`src/rtl/acq_bank_writer_if.sv`:
```
// Acquisition bank writer bus: sample input, memory write port and
// readout flags. The writer uses slave, the sample source/reader master.
interface acq_bank_writer_if #(
  parameter int DW = 12
);
  logic          trig;
  logic          sample_valid;
  logic [DW-1:0] sample;
  logic [1:0]    bank_release;
  logic          we;
  logic [8:0]    waddr;
  logic [DW-1:0] wdata;
  logic          bank;
  logic          bank0_full;
  logic          bank1_full;
  logic          memorization_completed;
  logic [7:0]    idx_final;
  logic          overrun;

  modport master (
    output trig,
    output sample_valid,
    output sample,
    output bank_release,
    input  we,
    input  waddr,
    input  wdata,
    input  bank,
    input  bank0_full,
    input  bank1_full,
    input  memorization_completed,
    input  idx_final,
    input  overrun
  );

  modport slave (
    input  trig,
    input  sample_valid,
    input  sample,
    input  bank_release,
    output we,
    output waddr,
    output wdata,
    output bank,
    output bank0_full,
    output bank1_full,
    output memorization_completed,
    output idx_final,
    output overrun
  );
endinterface

```
`src/rtl/acq_bank_writer.sv`:
```
// Ping-pong bank writer for one acoustic event: fills two banks,
// raises full/completion flags and refuses to overwrite unread banks.
module acq_bank_writer #(
  parameter int DW        = 12,
  parameter int DEPTH     = 200,
  parameter int HOLDOFF   = 16,
  parameter int FULL_HOLD = 2
) (
  input  logic              clk,
  input  logic              reset,
  acq_bank_writer_if.slave  bus
);
  localparam int FW = $clog2(FULL_HOLD + 1);
  localparam int HW = $clog2(HOLDOFF + 1);

  typedef enum logic [1:0] {
    IDLE,
    WRITE,
    HOLD
  } state_t;

  state_t        state_q, state_d;
  logic          bank_q, bank_d;
  logic [7:0]    idx_q, idx_d;
  logic [1:0]    busy_q, busy_d;
  logic [1:0]    set_b;
  logic          wrap_q, wrap_d;
  logic          ovr_q, ovr_d;
  logic          we_q, we_d;
  logic [8:0]    waddr_q, waddr_d;
  logic [DW-1:0] wdata_q, wdata_d;
  logic [FW-1:0] f0_q, f0_d;
  logic [FW-1:0] f1_q, f1_d;
  logic          pend_q, pend_d;
  logic          mc_q, mc_d;
  logic [7:0]    idxf_q, idxf_d;
  logic [HW-1:0] hcnt_q, hcnt_d;

  always_comb begin
    state_d = state_q;
    bank_d  = bank_q;
    idx_d   = idx_q;
    set_b   = 2'b00;
    wrap_d  = 1'b0;
    ovr_d   = ovr_q;
    we_d    = 1'b0;
    waddr_d = waddr_q;
    wdata_d = wdata_q;
    f0_d    = (f0_q != '0) ? f0_q - FW'(1) : '0;
    f1_d    = (f1_q != '0) ? f1_q - FW'(1) : '0;
    pend_d  = 1'b0;
    mc_d    = pend_q;
    idxf_d  = idxf_q;
    hcnt_d  = hcnt_q;
    unique case (state_q)
      IDLE: begin
        if (bus.trig) begin
          state_d = WRITE;
          idx_d   = '0;
        end
      end
      WRITE: begin
        if (!bus.trig) begin
          state_d = HOLD;
          hcnt_d  = '0;
          // wrap_q: the bank just filled is the one being completed
          if (wrap_q) begin
            idxf_d = 8'(DEPTH - 1);
            pend_d = 1'b1;
          end else if (idx_q != '0) begin
            idxf_d        = idx_q - 8'd1;
            pend_d        = 1'b1;
            set_b[bank_q] = 1'b1;
            bank_d        = ~bank_q;
            idx_d         = '0;
          end else if (!busy_q[bank_q]) begin
            we_d          = 1'b1;
            waddr_d       = {bank_q, 8'h00};
            wdata_d       = '0;
            idxf_d        = '0;
            pend_d        = 1'b1;
            set_b[bank_q] = 1'b1;
            bank_d        = ~bank_q;
          end
        end else begin
          if (wrap_q) begin
            if (bank_q) f0_d = FW'(FULL_HOLD);
            else        f1_d = FW'(FULL_HOLD);
          end
          if (bus.sample_valid) begin
            if (busy_q[bank_q]) begin
              ovr_d = 1'b1;
            end else begin
              we_d    = 1'b1;
              waddr_d = {bank_q, idx_q};
              wdata_d = bus.sample;
              if (idx_q == 8'(DEPTH - 1)) begin
                set_b[bank_q] = 1'b1;
                bank_d        = ~bank_q;
                idx_d         = '0;
                wrap_d        = 1'b1;
              end else begin
                idx_d = idx_q + 8'd1;
              end
            end
          end
        end
      end
      HOLD: begin
        hcnt_d = hcnt_q + HW'(1);
        if (hcnt_q == HW'(HOLDOFF - 1)) state_d = IDLE;
      end
      default: state_d = IDLE;
    endcase
    busy_d = (busy_q & ~bus.bank_release) | set_b;
  end

  always_ff @(posedge clk or negedge reset) begin
    if (!reset) begin
      state_q <= IDLE;
      bank_q  <= 1'b0;
      idx_q   <= '0;
      busy_q  <= '0;
      wrap_q  <= 1'b0;
      ovr_q   <= 1'b0;
      we_q    <= 1'b0;
      waddr_q <= '0;
      wdata_q <= '0;
      f0_q    <= '0;
      f1_q    <= '0;
      pend_q  <= 1'b0;
      mc_q    <= 1'b0;
      idxf_q  <= '0;
      hcnt_q  <= '0;
    end else begin
      state_q <= state_d;
      bank_q  <= bank_d;
      idx_q   <= idx_d;
      busy_q  <= busy_d;
      wrap_q  <= wrap_d;
      ovr_q   <= ovr_d;
      we_q    <= we_d;
      waddr_q <= waddr_d;
      wdata_q <= wdata_d;
      f0_q    <= f0_d;
      f1_q    <= f1_d;
      pend_q  <= pend_d;
      mc_q    <= mc_d;
      idxf_q  <= idxf_d;
      hcnt_q  <= hcnt_d;
    end
  end

  assign bus.we                     = we_q;
  assign bus.waddr                  = waddr_q;
  assign bus.wdata                  = wdata_q;
  assign bus.bank                   = bank_q;
  assign bus.bank0_full             = (f0_q != '0);
  assign bus.bank1_full             = (f1_q != '0);
  assign bus.memorization_completed = mc_q;
  assign bus.idx_final              = idxf_q;
  assign bus.overrun                = ovr_q;
endmodule

```
`src/flat_wrapper.sv`:
```
// flat-port wrapper written by rule: the top's interface ports become plain ports
module acq_bank_writer_flat 
#(
  parameter int DW        = 12,
  parameter int DEPTH     = 200,
  parameter int HOLDOFF   = 16,
  parameter int FULL_HOLD = 2
)
  (clk, reset, bus_trig, bus_sample_valid, bus_sample, bus_bank_release, bus_we, bus_waddr, bus_wdata, bus_bank, bus_bank0_full, bus_bank1_full, bus_memorization_completed, bus_idx_final, bus_overrun);
  acq_bank_writer_if #(.DW(DW)) bus_i ();
  input  logic clk;
  input  logic reset;
  input wire logic [$bits(bus_i.trig)-1:0] bus_trig;
  input wire logic [$bits(bus_i.sample_valid)-1:0] bus_sample_valid;
  input wire logic [$bits(bus_i.sample)-1:0] bus_sample;
  input wire logic [$bits(bus_i.bank_release)-1:0] bus_bank_release;
  output wire logic [$bits(bus_i.we)-1:0] bus_we;
  output wire logic [$bits(bus_i.waddr)-1:0] bus_waddr;
  output wire logic [$bits(bus_i.wdata)-1:0] bus_wdata;
  output wire logic [$bits(bus_i.bank)-1:0] bus_bank;
  output wire logic [$bits(bus_i.bank0_full)-1:0] bus_bank0_full;
  output wire logic [$bits(bus_i.bank1_full)-1:0] bus_bank1_full;
  output wire logic [$bits(bus_i.memorization_completed)-1:0] bus_memorization_completed;
  output wire logic [$bits(bus_i.idx_final)-1:0] bus_idx_final;
  output wire logic [$bits(bus_i.overrun)-1:0] bus_overrun;
  assign bus_i.trig = bus_trig;
  assign bus_i.sample_valid = bus_sample_valid;
  assign bus_i.sample = bus_sample;
  assign bus_i.bank_release = bus_bank_release;
  assign bus_we = bus_i.we;
  assign bus_waddr = bus_i.waddr;
  assign bus_wdata = bus_i.wdata;
  assign bus_bank = bus_i.bank;
  assign bus_bank0_full = bus_i.bank0_full;
  assign bus_bank1_full = bus_i.bank1_full;
  assign bus_memorization_completed = bus_i.memorization_completed;
  assign bus_idx_final = bus_i.idx_final;
  assign bus_overrun = bus_i.overrun;
  acq_bank_writer #(.DW(DW), .DEPTH(DEPTH), .HOLDOFF(HOLDOFF), .FULL_HOLD(FULL_HOLD)) u_core (.clk(clk), .reset(reset), .bus(bus_i));
endmodule
```
`config.mk`:
```
export PLATFORM = ihp-sg13g2
export DESIGN_NAME = acq_bank_writer_flat
export DESIGN_NICKNAME = d
export VERILOG_FILES = /design/src/rtl/acq_bank_writer_if.sv /design/src/rtl/acq_bank_writer.sv /design/src/flat_wrapper.sv
export SDC_FILE = /design/constraint.sdc
export NUM_CORES = 1
export LEC_CHECK = 0
export BUFFER_PORTS_ARGS = -buffer_cell sg13g2_buf_2
export CAP_MARGIN = 20
export CORE_ASPECT_RATIO = 0.75
export CORE_MARGIN = 30
export CORE_UTILIZATION = 30
export CTS_CLUSTER_DIAMETER = 120
export DETAILED_ROUTE_END_ITERATION = 10
export GPL_ROUTABILITY_DRIVEN = 0
export PLACE_DENSITY = 0.61
export SYNTH_ARGS = -nofsm -noshare
export SYNTH_HDL_FRONTEND = slang
export SYNTH_SLANG_ARGS = --single-unit
```
`constraint.sdc`:
```
create_clock -name clk -period 1.24 [get_ports clk]
set_input_delay 0.062 -clock clk [delete_from_list [all_inputs] [get_ports clk]]
set_output_delay 0.062 -clock clk [all_outputs]
set_load 0.005 [all_outputs]
```
---- Word-level counts from Yosys, hierarchy flattened ----
Index checks and enable logic that the tools add are counted.
storage, ports and cells
  register bits after elaboration ......... 56
  bits in latches ......................... 0
  bits in writable memories ............... 0
  ROM bits ................................ 0
  output and inout bits ................... 35
  word-level logic and storage cells ...... 133
  memories kept ........................... 0
operators by class
  add/sub/neg operators ................... 5
  $mul .................................... 0
  divide/modulo/power cells ............... 0
  order comparisons ....................... 2
  eq/ne operators ......................... 18
  shift-type cells ........................ 0
  multiplexer cells ....................... 73
  bitwise logic cells ..................... 6
  reductions and logical operators ........ 14
operator list
  kind                 number
  $mux 8               10
  $mux 12              6
  $mux 9               6
  $mux 2               21
  $mux 1               25
  $pmux 8 s2           1
  $reduce_and 6->1     2
  $ne 2x2->1 const B   5
  $pmux 5 s2           1
  $ne 3x3->1 const B   3
  $add 8x1->8 const B  1
  $eq 8x8->1 const B   1
  $ne 2x1->1 const B   4
  $reduce_bool 2->1    4
  $reduce_bool 8->1    1
  $sub 8x1->8 const B  1
  $pmux 2 s3           1
  $reduce_and 3->1     2
  $add 5x1->5 const B  1
  $eq 5x4->1 const B   1
  $mux 5               1
  $reduce_and 5->1     1
  $reduce_and 4->1     1
  $sub 2x1->2 const B  2
  14 further kinds     16

---- Longest topological paths before layout ----
Gate-level depths: netlist (run 1).
  depth in word-level cells ............... 10
  mapped depth ............................ 8

---- Worst setup path before layout (run 1) ----
Ideal clock, no wire load.
  kind .................................... reg2reg
  from .................................... reg u_core.idx_q[3]
  to ...................................... reg u_core.idxf_q[0] (netlist: u_core.bus.idx_final[0])
  library setup time ...................... 122 ps
  data arrival time ....................... 1134 ps
  required time ........................... 1118 ps
  slack ................................... -16 ps
  stages on the path, launching flop included .. 9
  path buffers ............................ 3
  period minus slack after synthesis ...... 1256 ps
  cells stage by stage .................... dfrbpq_1 > buf_16 > nor4_2 > and2_1 > buf_8 > and3_2 > or2_1 > buf_8 > mux2_1
on the way
  longest elaborated chain between the ends .. 3
  elaborated cells between the ends (all ways) .. 5
  classes of those cells .................. eq/ne: 1; mux: 2; reduce/logical: 2
RTL lines
  element                                                      line                    RTL
  from (decl)                                                  acq_bank_writer.sv:24   logic [7:0] idx_q, idx_d;
  from (signal assigned)                                       acq_bank_writer.sv:138  idx_q <= idx_d;
  $reduce_bool 8->1 (*)                                        acq_bank_writer.sv:70   end else if (idx_q != '0) begin
  $ne 3x1->1 (no source line) or $mux 8 (tied branches)        n/a
  $reduce_and 3->1 (no source line) or $mux 8 (tied branches)  n/a
  to (signal assigned)                                         acq_bank_writer.sv:149  idxf_q <= idxf_d;
  to (decl)                                                    acq_bank_writer.sv:36   logic [7:0] idxf_q, idxf_d;
Every way passes the cells marked *; elsewhere a longest branch is shown, timed or not.
A chain may end at the register's enable or synchronous reset.

---- Worst setup path after layout (run 1) ----
  from .................................... reg u_core.idx_q[3]
  to ...................................... reg u_core.idxf_q[1] (netlist: u_core.bus.idx_final[1])
Same word-level chain as after synthesis.

==> summary.log, run 1 <==
[worst_setup_path] Worst EP required 1.30 ns
[pwr] Max VDD drop 8.37 mV
[global_route] sum of overflow across all layers after global routing 0
[sta] Max Slew Vio Count 0
[die] ports placed on the boundary 53
[worst_setup_path] highest fanout seen on the critical path 8
[sta] number of max-fanout violations in the final report 0
[yosys] synthesized area per cell 18.0 µm²
[routing] DRC violations left 0
[die] placement row count 29
[sta] Rel. slew slack 90.3%
[clock_tree] cell at the root of the clock tree buf_8
[global_route] largest net degree at the start of global routing 9
[outcome] status finished clean
[worst_setup_path] slowest stage cell on the critical path dfrbpq_2
[worst_setup_path] crit path cell chain nor4_2, and2_1, and3_2, or2_2, mux2_1
[yosys] most frequently used flop master after synthesis dfrbpq_1
[sta] RSZ-0062 raised after global routing no
[clock_tree] hold bufs inserted after CTS 0
[global_route] wire length of the first global-routing pass 15.2 mm
[worst_setup_path] Critical Path Sink Type flip-flop
[worst_hold_path] worst min-delay path category in -> reg
[die] Chip Height 170 µm
[yosys] cell count after synthesis 269
[global_route] overall track demand over capacity in global routing 3.83%
[die] die area 35,200 µm²
[yosys] total of warnings raised by yosys 1
[die] initial core utilization 30.2%
[die] placeable core region 16,000 µm²
[worst_setup_path] path type of the worst setup path reg -> reg
[layout] layout filler cell count 1,032
[yosys] post-synthesis cell type count 34
[yosys] post-synth net total 287
[clock_tree] clock latency at the later pin of the worst-skew pair 0.18 ns
[routing] violation count after the first detailed-routing iteration 88
[worst_hold_path] number of instances on the worst hold path 3
[sta] number of setup violations in the final report 0
[pwr] leakage dissipation 673 nW
[clock_tree] maximum clock path buffer count 2
[routing] number of detailed-routing iterations run before antenna repair 4
[die] chip width 207 µm
[worst_setup_path] critical path launch point type flip-flop
[layout] number of diodes 0
[routing] Total Routed Length 10.0 mm
[worst_setup_path] worst stage delay on the critical path 0.21 ns
[yosys] post-synthesis sequential area ratio 56.6%
[sta] achievable frequency 850 MHz
[routing] routed vias 2,187
[yosys] FF+latch count, synth 56
[placed_design] placed standard-cell area 5440 µm²
[sta] crit share post-route 94.8%
[clock_tree] clock tree from TritonCTS built
[layout] layout cell share with drive strength beyond 1 22.7%
[routing] WL/cell 27.4 µm
[sta] worst-margin pin slew 0.244 ns
[global_route] number of global-route vias before repair 2,285
[worst_setup_path] WP data arrival 1.23 ns
[clock_tree] Sink Count 56
[placed_design] post-detail-place hpwl 7.95 mm
[layout] layout overhead on the synthesized area 18.7%
[layout] number of nets in the layout 378
[sta] number of endpoints with negative hold slack in the final report 0
[routing] ratio of routed vias to standard cells 5.99
[clock_tree] CTS HTree Levels 3
[yosys] summed instance area of the synthesized netlist 4850 µm²
[global_route] number of antenna violations at the first check in global routing 0
[clock_tree] number of buffers inserted during clock tree synthesis 9
[placed_design] pre-CTS worst setup slack -0.0193 ns
[sta] Setup WS post-layout 0.0639 ns
[run] maxcap violations 0
[clock_tree] Reg clk slew, reported paths 0.03 ns
[placed_design] count of buffers inserted at the top-level ports 52
[routing] Antenna Nets Post-Route 0
[worst_setup_path] logic depth of the worst register-to-register path 5
[pwr] power density cells 940 nW/µm²
[layout] Final Instance Area 5760 µm²
[sta] final critical delay including setup and external delays 1.18 ns
[sta] Clock Skew 0.00396 ns
[die] tap cells 0
## sequential cells by signal, indices dropped and copies added (netlist names), 2 cells and up
name,count
u_core.bus.idx_final,8
u_core.bus.waddr,9
u_core.bus.wdata,12
u_core.busy_q,2
u_core.f0_q,2
u_core.f1_q,2
u_core.hcnt_q,5
u_core.idx_q,8
u_core.state_q,2
## timing repair
action,4_1_cts,5_1_grt
setup buffers,0,3
setup endpoints to repair,4,33
gates resized for setup,1,7
pin swaps,1,5
## layer usage
metal	share of wire (%)	wire, µm	track usage [%]
Metal2	45	4540	7.69
Metal5	0	0	0
Metal4	1.1	106	0
Metal3	54	5360	7.59
## placed cells by master (no fill, tap or decap), types with 3 or more instances in the layout
master,instances
buf_2,60
dfrbpq_1,54
buf_1,41
inv_1,30
o21ai_1,29
a22oi_1,21
nand2_1,13
nor3_1,11
buf_8,11
nor2_1,9
a21o_1,9
a21oi_1,9
nand3_1,8
nor2b_1,7
a221oi_1,5
mux2_1,5
and2_1,4
or2_1,4
nor4_1,4
nand2b_1,4
nand3b_1,3
nand4_1,3
and4_1,3
## worst max-delay path, delay by kind of cell, from the launching register on
| kind | cells | cell delay, ns |
|---|---|---|
| simple gates | 4 | 0.66 |
| flops | 1 | 0.21 |
| mux | 1 | 0.17 |
## power by group
group | switching [mW] | internal, mW
registers | 0.146 | 2.98
clock network | 0.442 | 0.598
logic | 0.652 | 0.591
total | 1.24 | 4.17
## cell usage after synthesis (all sizes together) (3+ instances only)
cell | number | area (µm²)
a21o | 10 | 127
a21oi | 9 | 81.6
a221oi | 5 | 72.6
a22oi | 21 | 228
and2 | 4 | 36.3
and4 | 3 | 43.5
buf | 18 | 229
dfrbpq | 56 | 2740
inv | 30 | 163
mux2 | 6 | 111
nand2 | 14 | 105
nand2b | 4 | 36.3
nand3 | 8 | 72.6
nand3b | 3 | 38.1
nand4 | 3 | 32.7
nor2 | 10 | 76.2
nor2b | 7 | 63.5
nor3 | 11 | 99.8
nor4 | 6 | 87.1
o21ai | 29 | 263
or2 | 5 | 45.4
## worst paths after layout
| kind | from | to | slack, ns |
|---|---|---|---|
| worst min register to register | u_core.mc_d$_DFF_PN0_ | u_core.bus.memorization_completed$_DFF_PN0_ | 0.19 |
| worst max register to register | u_core.idx_q[3]$_DFFE_PN0P_ | u_core.bus.idx_final[1]$_DFFE_PN0P_ | 0.06 |
| worst max-delay path | u_core.idx_q[3]$_DFFE_PN0P_ | u_core.bus.idx_final[1]$_DFFE_PN0P_ | 0.06 |
| max in group asynchronous | reset | u_core.bus.idx_final[3]$_DFFE_PN0P_ | 0.68 |
| worst min-delay path | bus_sample[10] | u_core.bus.wdata[10]$_DFFE_PN0P_ | 0.06 |
| min in group asynchronous | reset | u_core.bus.wdata[7]$_DFFE_PN0P_ | 0.12 |
## kinds of logic (layout without fill, tap and decap cells)
family,count (synthesis),after routing,share of synthesized area (%)
compound gates,74,74,15.9
xor+xnor,3,3,0.898
buf+inv,48,144,8.08
flops,56,56,56.6
mux,6,6,2.28
simple gates,82,82,16.2
## layout make-up
| type | count | area [µm²] | area share, % |
|---|---|---|---|
| multi-input cells | 165 | 1720 | 29.8 |
| clock buffers | 16 | 263 | 4.57 |
| inverters | 30 | 163 | 2.84 |
| repair buffers | 98 | 867 | 15.1 |
| flip-flops and latches | 56 | 2750 | 47.7 |
## stage by stage
step	std cells	total power, mW	hold slack (ns)	util (%)	setup TNS [ns]
final	365	5.41	0.0627	35.9	0
after global placement	346	4.34	0.186	33.9	0
after CTS	362	5.41	0.0443	35.5	0
after floorplan	269	3.89	0.159	-	0
after detailed placement	346	4.36	0.187	33.9	-0.0475
after global routing	365	5.69	0.0513	35.9	0
Power figures use the tool's default switching activity.
==> run 2, diff against run 1 <==
--- a/config.mk
+++ b/config.mk
@@ -7,13 +7,15 @@
 export LEC_CHECK = 0
 export BUFFER_PORTS_ARGS = -buffer_cell sg13g2_buf_2
 export CAP_MARGIN = 20
+export CELL_PAD_IN_SITES_DETAIL_PLACEMENT = 0
+export CELL_PAD_IN_SITES_GLOBAL_PLACEMENT = 1
 export CORE_ASPECT_RATIO = 0.75
 export CORE_MARGIN = 30
 export CORE_UTILIZATION = 30
 export CTS_CLUSTER_DIAMETER = 120
 export DETAILED_ROUTE_END_ITERATION = 10
 export GPL_ROUTABILITY_DRIVEN = 0
-export PLACE_DENSITY = 0.61
+export PLACE_DENSITY = 0.71
 export SYNTH_ARGS = -nofsm -noshare
 export SYNTH_HDL_FRONTEND = slang
 export SYNTH_SLANG_ARGS = --single-unit
==> run 2 against run 1 <==
Effect of this change:
- clock skew down 0.00089 ns
- critical path depth unchanged
- clock-buffer cell count unchanged
- worst setup slack worse by 0.0015 ns
- largest cell class unchanged
==> summary.log, run 2 (synthesis results as in run 1) <==
[worst_setup_path] worst stage delay on the critical path 0.21 ns [about the same]
[outcome] status finished clean
[clock_tree] hold bufs inserted after CTS 0 [unchanged]
[die] placement row count 29 [unchanged]
[sta] achievable frequency 849 MHz [-0.13%]
[layout] leading cell type in the layout, fill and taps excluded buf_2
[worst_setup_path] highest fanout seen on the critical path 8 [unchanged]
[pwr] Gate power share 23.2% [+0.2 points]
[pwr] leakage dissipation 668 nW [-0.74%]
[layout] Final Instance Area 5750 µm² [-0.16%]
[worst_setup_path] path type of the worst setup path reg -> reg
[sta] Max Slew Vio Count 0 [unchanged]
[clock_tree] clock tree from TritonCTS built
[die] tap cells 0 [unchanged]
[global_route] overall track demand over capacity in global routing 3.92% [+0.086 points]
[placed_design] Placed Cells 345 [-0.29%]
[clock_tree] number of buffers inserted during clock tree synthesis 9 [unchanged]
[pwr] power density cells 942 nW/µm² [+0.18%]
[clock_tree] Reg clk slew, reported paths 0.03 ns [about the same]
[routing] routed vias 2,193 [+0.27%]
[sta] final critical delay including setup and external delays 1.18 ns [+0.00148 ns]
[die] chip width 207 µm [unchanged]
[global_route] number of antenna violations at the first check in global routing 0 [unchanged]
[routing] Total Routed Length 10.1 mm [+0.67%]
[pwr] switching component of the power 1.25 mW [+1.1%]
[clock_tree] maximum clock path buffer count 2 [unchanged]
[placed_design] post-detail-place hpwl 8.02 mm [+0.95%]
[global_route] number of global-route vias before repair 2,359 [+3.2%]
[sta] number of endpoints with negative hold slack in the final report 0 [unchanged]
[run] maxcap violations 0 [unchanged]
[die] initial core utilization 30.2% [unchanged]
[die] Chip Height 170 µm [unchanged]
[placed_design] count of buffers inserted at the top-level ports 52 [unchanged]
[sta] RSZ-0062 raised after global routing no
[pwr] Max VDD drop 14.2 mV [+70%]
[sta] post-route worst hold slack 0.0584 ns [-0.00428 ns]
[layout] number of diodes 0 [unchanged]
[global_route] largest net degree at the start of global routing 9 [unchanged]
[layout] layout cell share with drive strength beyond 1 21.4% [-1.4 points]
[sta] Clock Skew 0.00307 ns [-0.000893 ns]
[pwr] part of the total power dissipated in sequential elements 57.6% [-0.2 points]
[routing] WL/cell 27.6 µm [+0.67%]
[worst_hold_path] worst min-delay path category in -> reg
[clock_tree] cell at the root of the clock tree buf_8
[global_route] wire length of the first global-routing pass 15.4 mm [+1.1%]
[die] die area 35,200 µm² [unchanged]
[sta] number of setup violations in the final report 0 [unchanged]
[sta] number of max-fanout violations in the final report 0 [unchanged]
[layout] number of nets in the layout 378 [unchanged]
[worst_setup_path] WP data arrival 1.24 ns [about the same]
[worst_setup_path] critical path launch point type flip-flop
[routing] ratio of routed vias to standard cells 6.01 [+0.27%]
[worst_setup_path] slowest stage cell on the critical path nor4_2
[global_route] sum of overflow across all layers after global routing 0 [unchanged]
[layout] Post-Layout Cell Count 365 [unchanged]
[clock_tree] Sink Count 56 [unchanged]
[worst_setup_path] Critical Path Sink Type flip-flop
[placed_design] placed standard-cell area 5420 µm² [-0.23%]
[routing] number of detailed-routing iterations run before antenna repair 4 [unchanged]
[routing] DR WL Metal4 113 µm [+6.6%]
[pwr] clock share of power 19.2% [about the same]
[pwr] switching share of total power 23.2% [+0.25 points]
[pwr] cell internal pwr 4.16 mW [-0.31%]
[routing] violation count after the first detailed-routing iteration 69 [-22%]
[clock_tree] clock latency at the later pin of the worst-skew pair 0.18 ns [about the same]
[layout] layout overhead on the synthesized area 18.6%
[routing] DRC violations left 0 [unchanged]
[routing] routed length on Metal3 4.95 mm [-7.6%]
[sta] crit share post-route 95.0% [+0.12 points]
[sta] worst-margin pin slew 0.249 ns [+0.00550 ns]
[die] placeable core region 16,000 µm² [unchanged]
[worst_setup_path] Worst EP required 1.30 ns [about the same]
[routing] Antenna Nets Post-Route 0 [unchanged]
[routing] Routed Metal2 length 5.01 mm [+10%]
[clock_tree] CTS HTree Levels 3 [unchanged]
[placed_design] pre-CTS worst setup slack -0.00486 ns [+0.0145 ns]
[layout] commonest non-fill, non-tap cells in the layout buf_2, dfrbpq_1, buf_1, inv_1, o21ai_1
[die] ports placed on the boundary 53 [unchanged]
[layout] max reg flops 12 [unchanged]
[worst_setup_path] crit path cell chain nor4_2, and2_1, and3_2, or2_2, mux2_1
[sta] Rel. slew slack 90.1% [-0.22 points]
[sta] Setup WS post-layout 0.0624 ns [-0.00148 ns]
## run 2: metrics by stage
stage / power [mW] / setup TNS, ns / util [%]
6_report: 5.41 / 0 / 35.8
5_1_grt: 5.70 / 0 / 35.8
4_1_cts: 5.42 / 0 / 35.5
3_5_place_dp: 4.37 / -0.00962 / 33.8
3_3_place_gp: 4.34 / -0.0425 / 33.8
2_1_floorplan: 3.89 / 0 / -
## run 2: path summary, 6_finish.rpt
path / startpoint / endpoint / slack [ns] / cells after the start
worst max-delay path: u_core.idx_q[4]$_DFFE_PN0P_ / u_core.bus.idx_final[0]$_DFFE_PN0P_ / 0.06 / 5
worst min-delay path: bus_sample[11] / u_core.bus.wdata[11]$_DFFE_PN0P_ / 0.06 / 3
worst max register to register: u_core.idx_q[4]$_DFFE_PN0P_ / u_core.bus.idx_final[0]$_DFFE_PN0P_ / 0.06 / 5
worst min register to register: u_core.mc_d$_DFF_PN0_ / u_core.bus.memorization_completed$_DFF_PN0_ / 0.20 / 0
max in group asynchronous: reset / u_core.idx_q[7]$_DFFE_PN0P_ / 0.75 / 3
min in group asynchronous: reset / u_core.bus.wdata[6]$_DFFE_PN0P_ / 0.14 / 1
## run 2: area by class of cell
class / count / area [µm²]
Fill cell: 1046 / 10300
Sequential cell: 56 / 2750
Multi-Input combinational cell: 165 / 1730
Timing Repair Buffer: 98 / 846
Inverter: 30 / 163
Clock buffer: 16 / 263
## run 2: power groups by stage
stage / sequential [mW] / clock (mW) / combinational (mW)
global route: 3.15 / 1.13 / 1.41
floorplan: 3.14 / 0 / 0.743
global placement: 3.14 / 0 / 1.21
detailed placement: 3.14 / 0 / 1.23
CTS: 3.12 / 1.07 / 1.23
finish: 3.12 / 1.04 / 1.26
## run 2: worst max-delay path, delay by kind of cell, from the launching register on
kind,cells,cell delay (ns)
AND/OR/NAND/NOR,4,0.70
multiplexers,1,0.18
flip-flops,1,0.19
## run 2: timing repair
action,in CTS,in global routing
pin swaps,0,4
endpoints found under the setup margin,3,27
setup buffers,0,4
resized for setup,1,3
## run 2: layer usage
| metal | part of all wire, % | vias up | GRT usage [%] |
|---|---|---|---|
| Metal2 | 50 | 997 | 8.87 |
| Metal5 | 0 | - | 0 |
| Metal3 | 49 | 22 | 6.97 |
| Metal1 | - | 1174 | - |
| Metal4 | 1.1 | 0 | 0 |
==> run 3, diff against run 2 <==
--- a/config.mk
+++ b/config.mk
@@ -7,15 +7,15 @@
 export LEC_CHECK = 0
 export BUFFER_PORTS_ARGS = -buffer_cell sg13g2_buf_2
 export CAP_MARGIN = 20
-export CELL_PAD_IN_SITES_DETAIL_PLACEMENT = 0
-export CELL_PAD_IN_SITES_GLOBAL_PLACEMENT = 1
 export CORE_ASPECT_RATIO = 0.75
 export CORE_MARGIN = 30
 export CORE_UTILIZATION = 30
 export CTS_CLUSTER_DIAMETER = 120
 export DETAILED_ROUTE_END_ITERATION = 10
 export GPL_ROUTABILITY_DRIVEN = 0
-export PLACE_DENSITY = 0.71
+export GPL_TIMING_DRIVEN = 1
+export PLACE_DENSITY = 0.61
+export RECOVER_POWER = 25
 export SYNTH_ARGS = -nofsm -noshare
 export SYNTH_HDL_FRONTEND = slang
 export SYNTH_SLANG_ARGS = --single-unit
==> run 3 against run 2 <==
Effect of this change:
- critical path depth did not move
- flip-flop and latch count did not move
- core utilization barely moved
- cell area barely moved
- highest routed layer unchanged
- final cell count did not move
- via count rose by 0.14%
- register-to-register slack barely moved
- global-route usage fell by 0.086 points
- power barely moved
- clock-buffer cell count did not move
- non-clock buffer count did not move
==> summary.log, run 3 (synthesis results as in run 1) <==
[die] ports placed on the boundary 53 [unchanged]
[sta] achievable frequency 850 MHz [about the same]
[worst_setup_path] path type of the worst setup path reg -> reg
[worst_setup_path] WP data arrival 1.23 ns [about the same]
[routing] Total Routed Length 9.98 mm [-0.86%]
[die] die area 35,200 µm² [unchanged]
[clock_tree] number of buffers inserted during clock tree synthesis 9 [unchanged]
[routing] ratio of routed vias to standard cells 6.02 [+0.14%]
[sta] number of setup violations in the final report 0 [unchanged]
[global_route] largest net degree at the start of global routing 9 [unchanged]
[global_route] overall track demand over capacity in global routing 3.83% [-0.086 points]
[routing] DRC violations left 0 [unchanged]
[clock_tree] clock tree from TritonCTS built
[pwr] Gate power share 23.0% [-0.2 points]
[pwr] switching component of the power 1.24 mW [-1.0%]
[clock_tree] Reg clk slew, reported paths 0.03 ns [about the same]
[placed_design] count of buffers inserted at the top-level ports 52 [unchanged]
[routing] violation count after the first detailed-routing iteration 89 [+29%]
[layout] number of diodes 0 [unchanged]
[pwr] power density cells 941 nW/µm² [about the same]
[routing] DR WL Metal4 135 µm [+19%]
[routing] Routed Metal2 length 4.50 mm [-10%]
[sta] RSZ-0062 raised after global routing no
[die] placeable core region 16,000 µm² [unchanged]
[sta] Setup TNS 0 ns [unchanged]
[clock_tree] cell at the root of the clock tree buf_8
[layout] commonest non-fill, non-tap cells in the layout buf_2, dfrbpq_1, buf_1, inv_1, o21ai_1
[worst_hold_path] worst min-delay path category in -> reg
[run] maxcap violations 0 [unchanged]
[clock_tree] CTS HTree Levels 3 [unchanged]
[pwr] Final Total Pwr 5.41 mW [about the same]
[global_route] wire length of the first global-routing pass 15.2 mm [-1.1%]
[layout] layout cell share with drive strength beyond 1 21.9% [+0.55 points]
[worst_setup_path] Worst R2R Start u_core.idx_q[3]$_DFFE_PN0P_
[sta] number of max-fanout violations in the final report 0 [unchanged]
[placed_design] placed standard-cell area 5440 µm² [+0.23%]
[clock_tree] Sink Count 56 [unchanged]
[sta] final critical delay including setup and external delays 1.18 ns [-0.00104 ns]
[outcome] status finished clean
[sta] crit share post-route 94.9% [about the same]
[die] chip width 207 µm [unchanged]
[routing] number of detailed-routing iterations run before antenna repair 4 [unchanged]
[die] placement row count 29 [unchanged]
[die] Chip Height 170 µm [unchanged]
[clock_tree] maximum clock path buffer count 2 [unchanged]
[pwr] switching share of total power 22.9% [-0.23 points]
[sta] post-route worst hold slack 0.0626 ns [+0.00419 ns]
[clock_tree] clock latency at the later pin of the worst-skew pair 0.18 ns [about the same]
[pwr] clock share of power 19.3% [about the same]
[worst_setup_path] critical path launch point type flip-flop
[worst_setup_path] Worst EP required 1.30 ns [about the same]
[pwr] Max VDD drop 8.37 mV [-41%]
[sta] Clock Skew 0.00403 ns [+0.000968 ns]
[pwr] cell internal pwr 4.17 mW [+0.28%]
[routing] routed length on Metal3 5.35 mm [+8.0%]
[layout] final core utilization 35.9% [about the same]
[layout] number of nets in the layout 378 [unchanged]
[layout] Final Instance Area 5750 µm² [about the same]
[pwr] leakage dissipation 673 nW [+0.72%]
[sta] Max Slew Vio Count 0 [unchanged]
[routing] WL/cell 27.4 µm [-0.86%]
[global_route] number of antenna violations at the first check in global routing 0 [unchanged]
[layout] leading cell type in the layout, fill and taps excluded buf_2
[die] tap cells 0 [unchanged]
[sta] worst-margin pin slew 0.242 ns [-0.00763 ns]
[sta] number of endpoints with negative hold slack in the final report 0 [unchanged]
[worst_setup_path] Critical Path Sink Type flip-flop
[layout] layout overhead on the synthesized area 18.6% [about the same]
[sta] Rel. slew slack 90.4% [+0.30 points]
[routing] Antenna Nets Post-Route 0 [unchanged]
[routing] routed vias 2,196 [+0.14%]
[pwr] part of the total power dissipated in sequential elements 57.8% [+0.2 points]
[layout] max reg flops 12 [unchanged]
[global_route] number of global-route vias before repair 2,285 [-3.1%]
[worst_setup_path] startpoint of the most critical setup path u_core.idx_q[3]$_DFFE_PN0P_
[worst_hold_path] startpoint of the lowest-slack hold path bus_sample[10]
[global_route] sum of overflow across all layers after global routing 0 [unchanged]
[die] initial core utilization 30.2% [unchanged]
[placed_design] post-detail-place hpwl 7.95 mm [-0.94%]
[worst_setup_path] highest fanout seen on the critical path 8 [unchanged]
==> run 3: cell type report <==
class / instances / area (µm²)
clock buffers: 16 / 263
fillers: 1034 / 10300
inverters: 30 / 163
multi-input cells: 165 / 1720
flip-flops and latches: 56 / 2750
repair buffers: 98 / 862
==> run 3: power groups by stage <==
stage / clock (mW) / sequential [mW] / combinational (mW)
floorplan: 0 / 3.14 / 0.743
detailed placement: 0 / 3.15 / 1.21
global route: 1.13 / 3.16 / 1.39
finish: 1.04 / 3.13 / 1.24
global placement: 0 / 3.15 / 1.19
CTS: 1.07 / 3.13 / 1.21
==> run 3: worst paths after layout <==
kind                                                                to  slack [ns]  cells after the start
setup / recovery                   u_core.bus.idx_final[1]$_DFFE_PN0P_        0.06                      5
setup reg to reg                   u_core.bus.idx_final[1]$_DFFE_PN0P_        0.06                      5
hold reg to reg            u_core.bus.memorization_completed$_DFF_PN0_        0.19                      0
max in group asynchronous          u_core.bus.idx_final[3]$_DFFE_PN0P_        0.54                      3
min in group asynchronous              u_core.bus.wdata[7]$_DFFE_PN0P_        0.20                      1
hold / removal                        u_core.bus.wdata[10]$_DFFE_PN0P_        0.06                      3
==> run 3: per-stage QoR <==
| step | worst slack [ns] | std cells |
|---|---|---|
| 5_1_grt | 0.00615 | 365 |
| 6_report | 0.0635 | 365 |
| 2_1_floorplan | 0.00191 | 269 |
| 3_3_place_gp | 0.00952 | 346 |
| 4_1_cts | 0.00817 | 362 |
| 3_5_place_dp | -0.0193 | 346 |
==> run 3: routing by layer <==
metal   vias up  GRT usage [%]  part of all wire (%)
Metal1     1177              -                     -
Metal2      993           7.69                    45
Metal3       26           7.59                    54
Metal4        0              0                   1.4
Metal5        -              0                     0
==> run 3: repair_timing <==
| item | CTS | global route |
|---|---|---|
| hold buffers | 0 | 0 |
| resized for setup | 1 | 7 |
| setup endpoints to repair | 4 | 33 |
| pin swaps | 1 | 5 |
| setup buffers | 0 | 3 |
==> run 3: worst max-delay path, stage by stage (launching register included) <==
cell	delay, ns
dfrbpq_2	0.21
nor4_2	0.19
and2_1	0.15
and3_2	0.17
or2_2	0.15
mux2_1	0.17
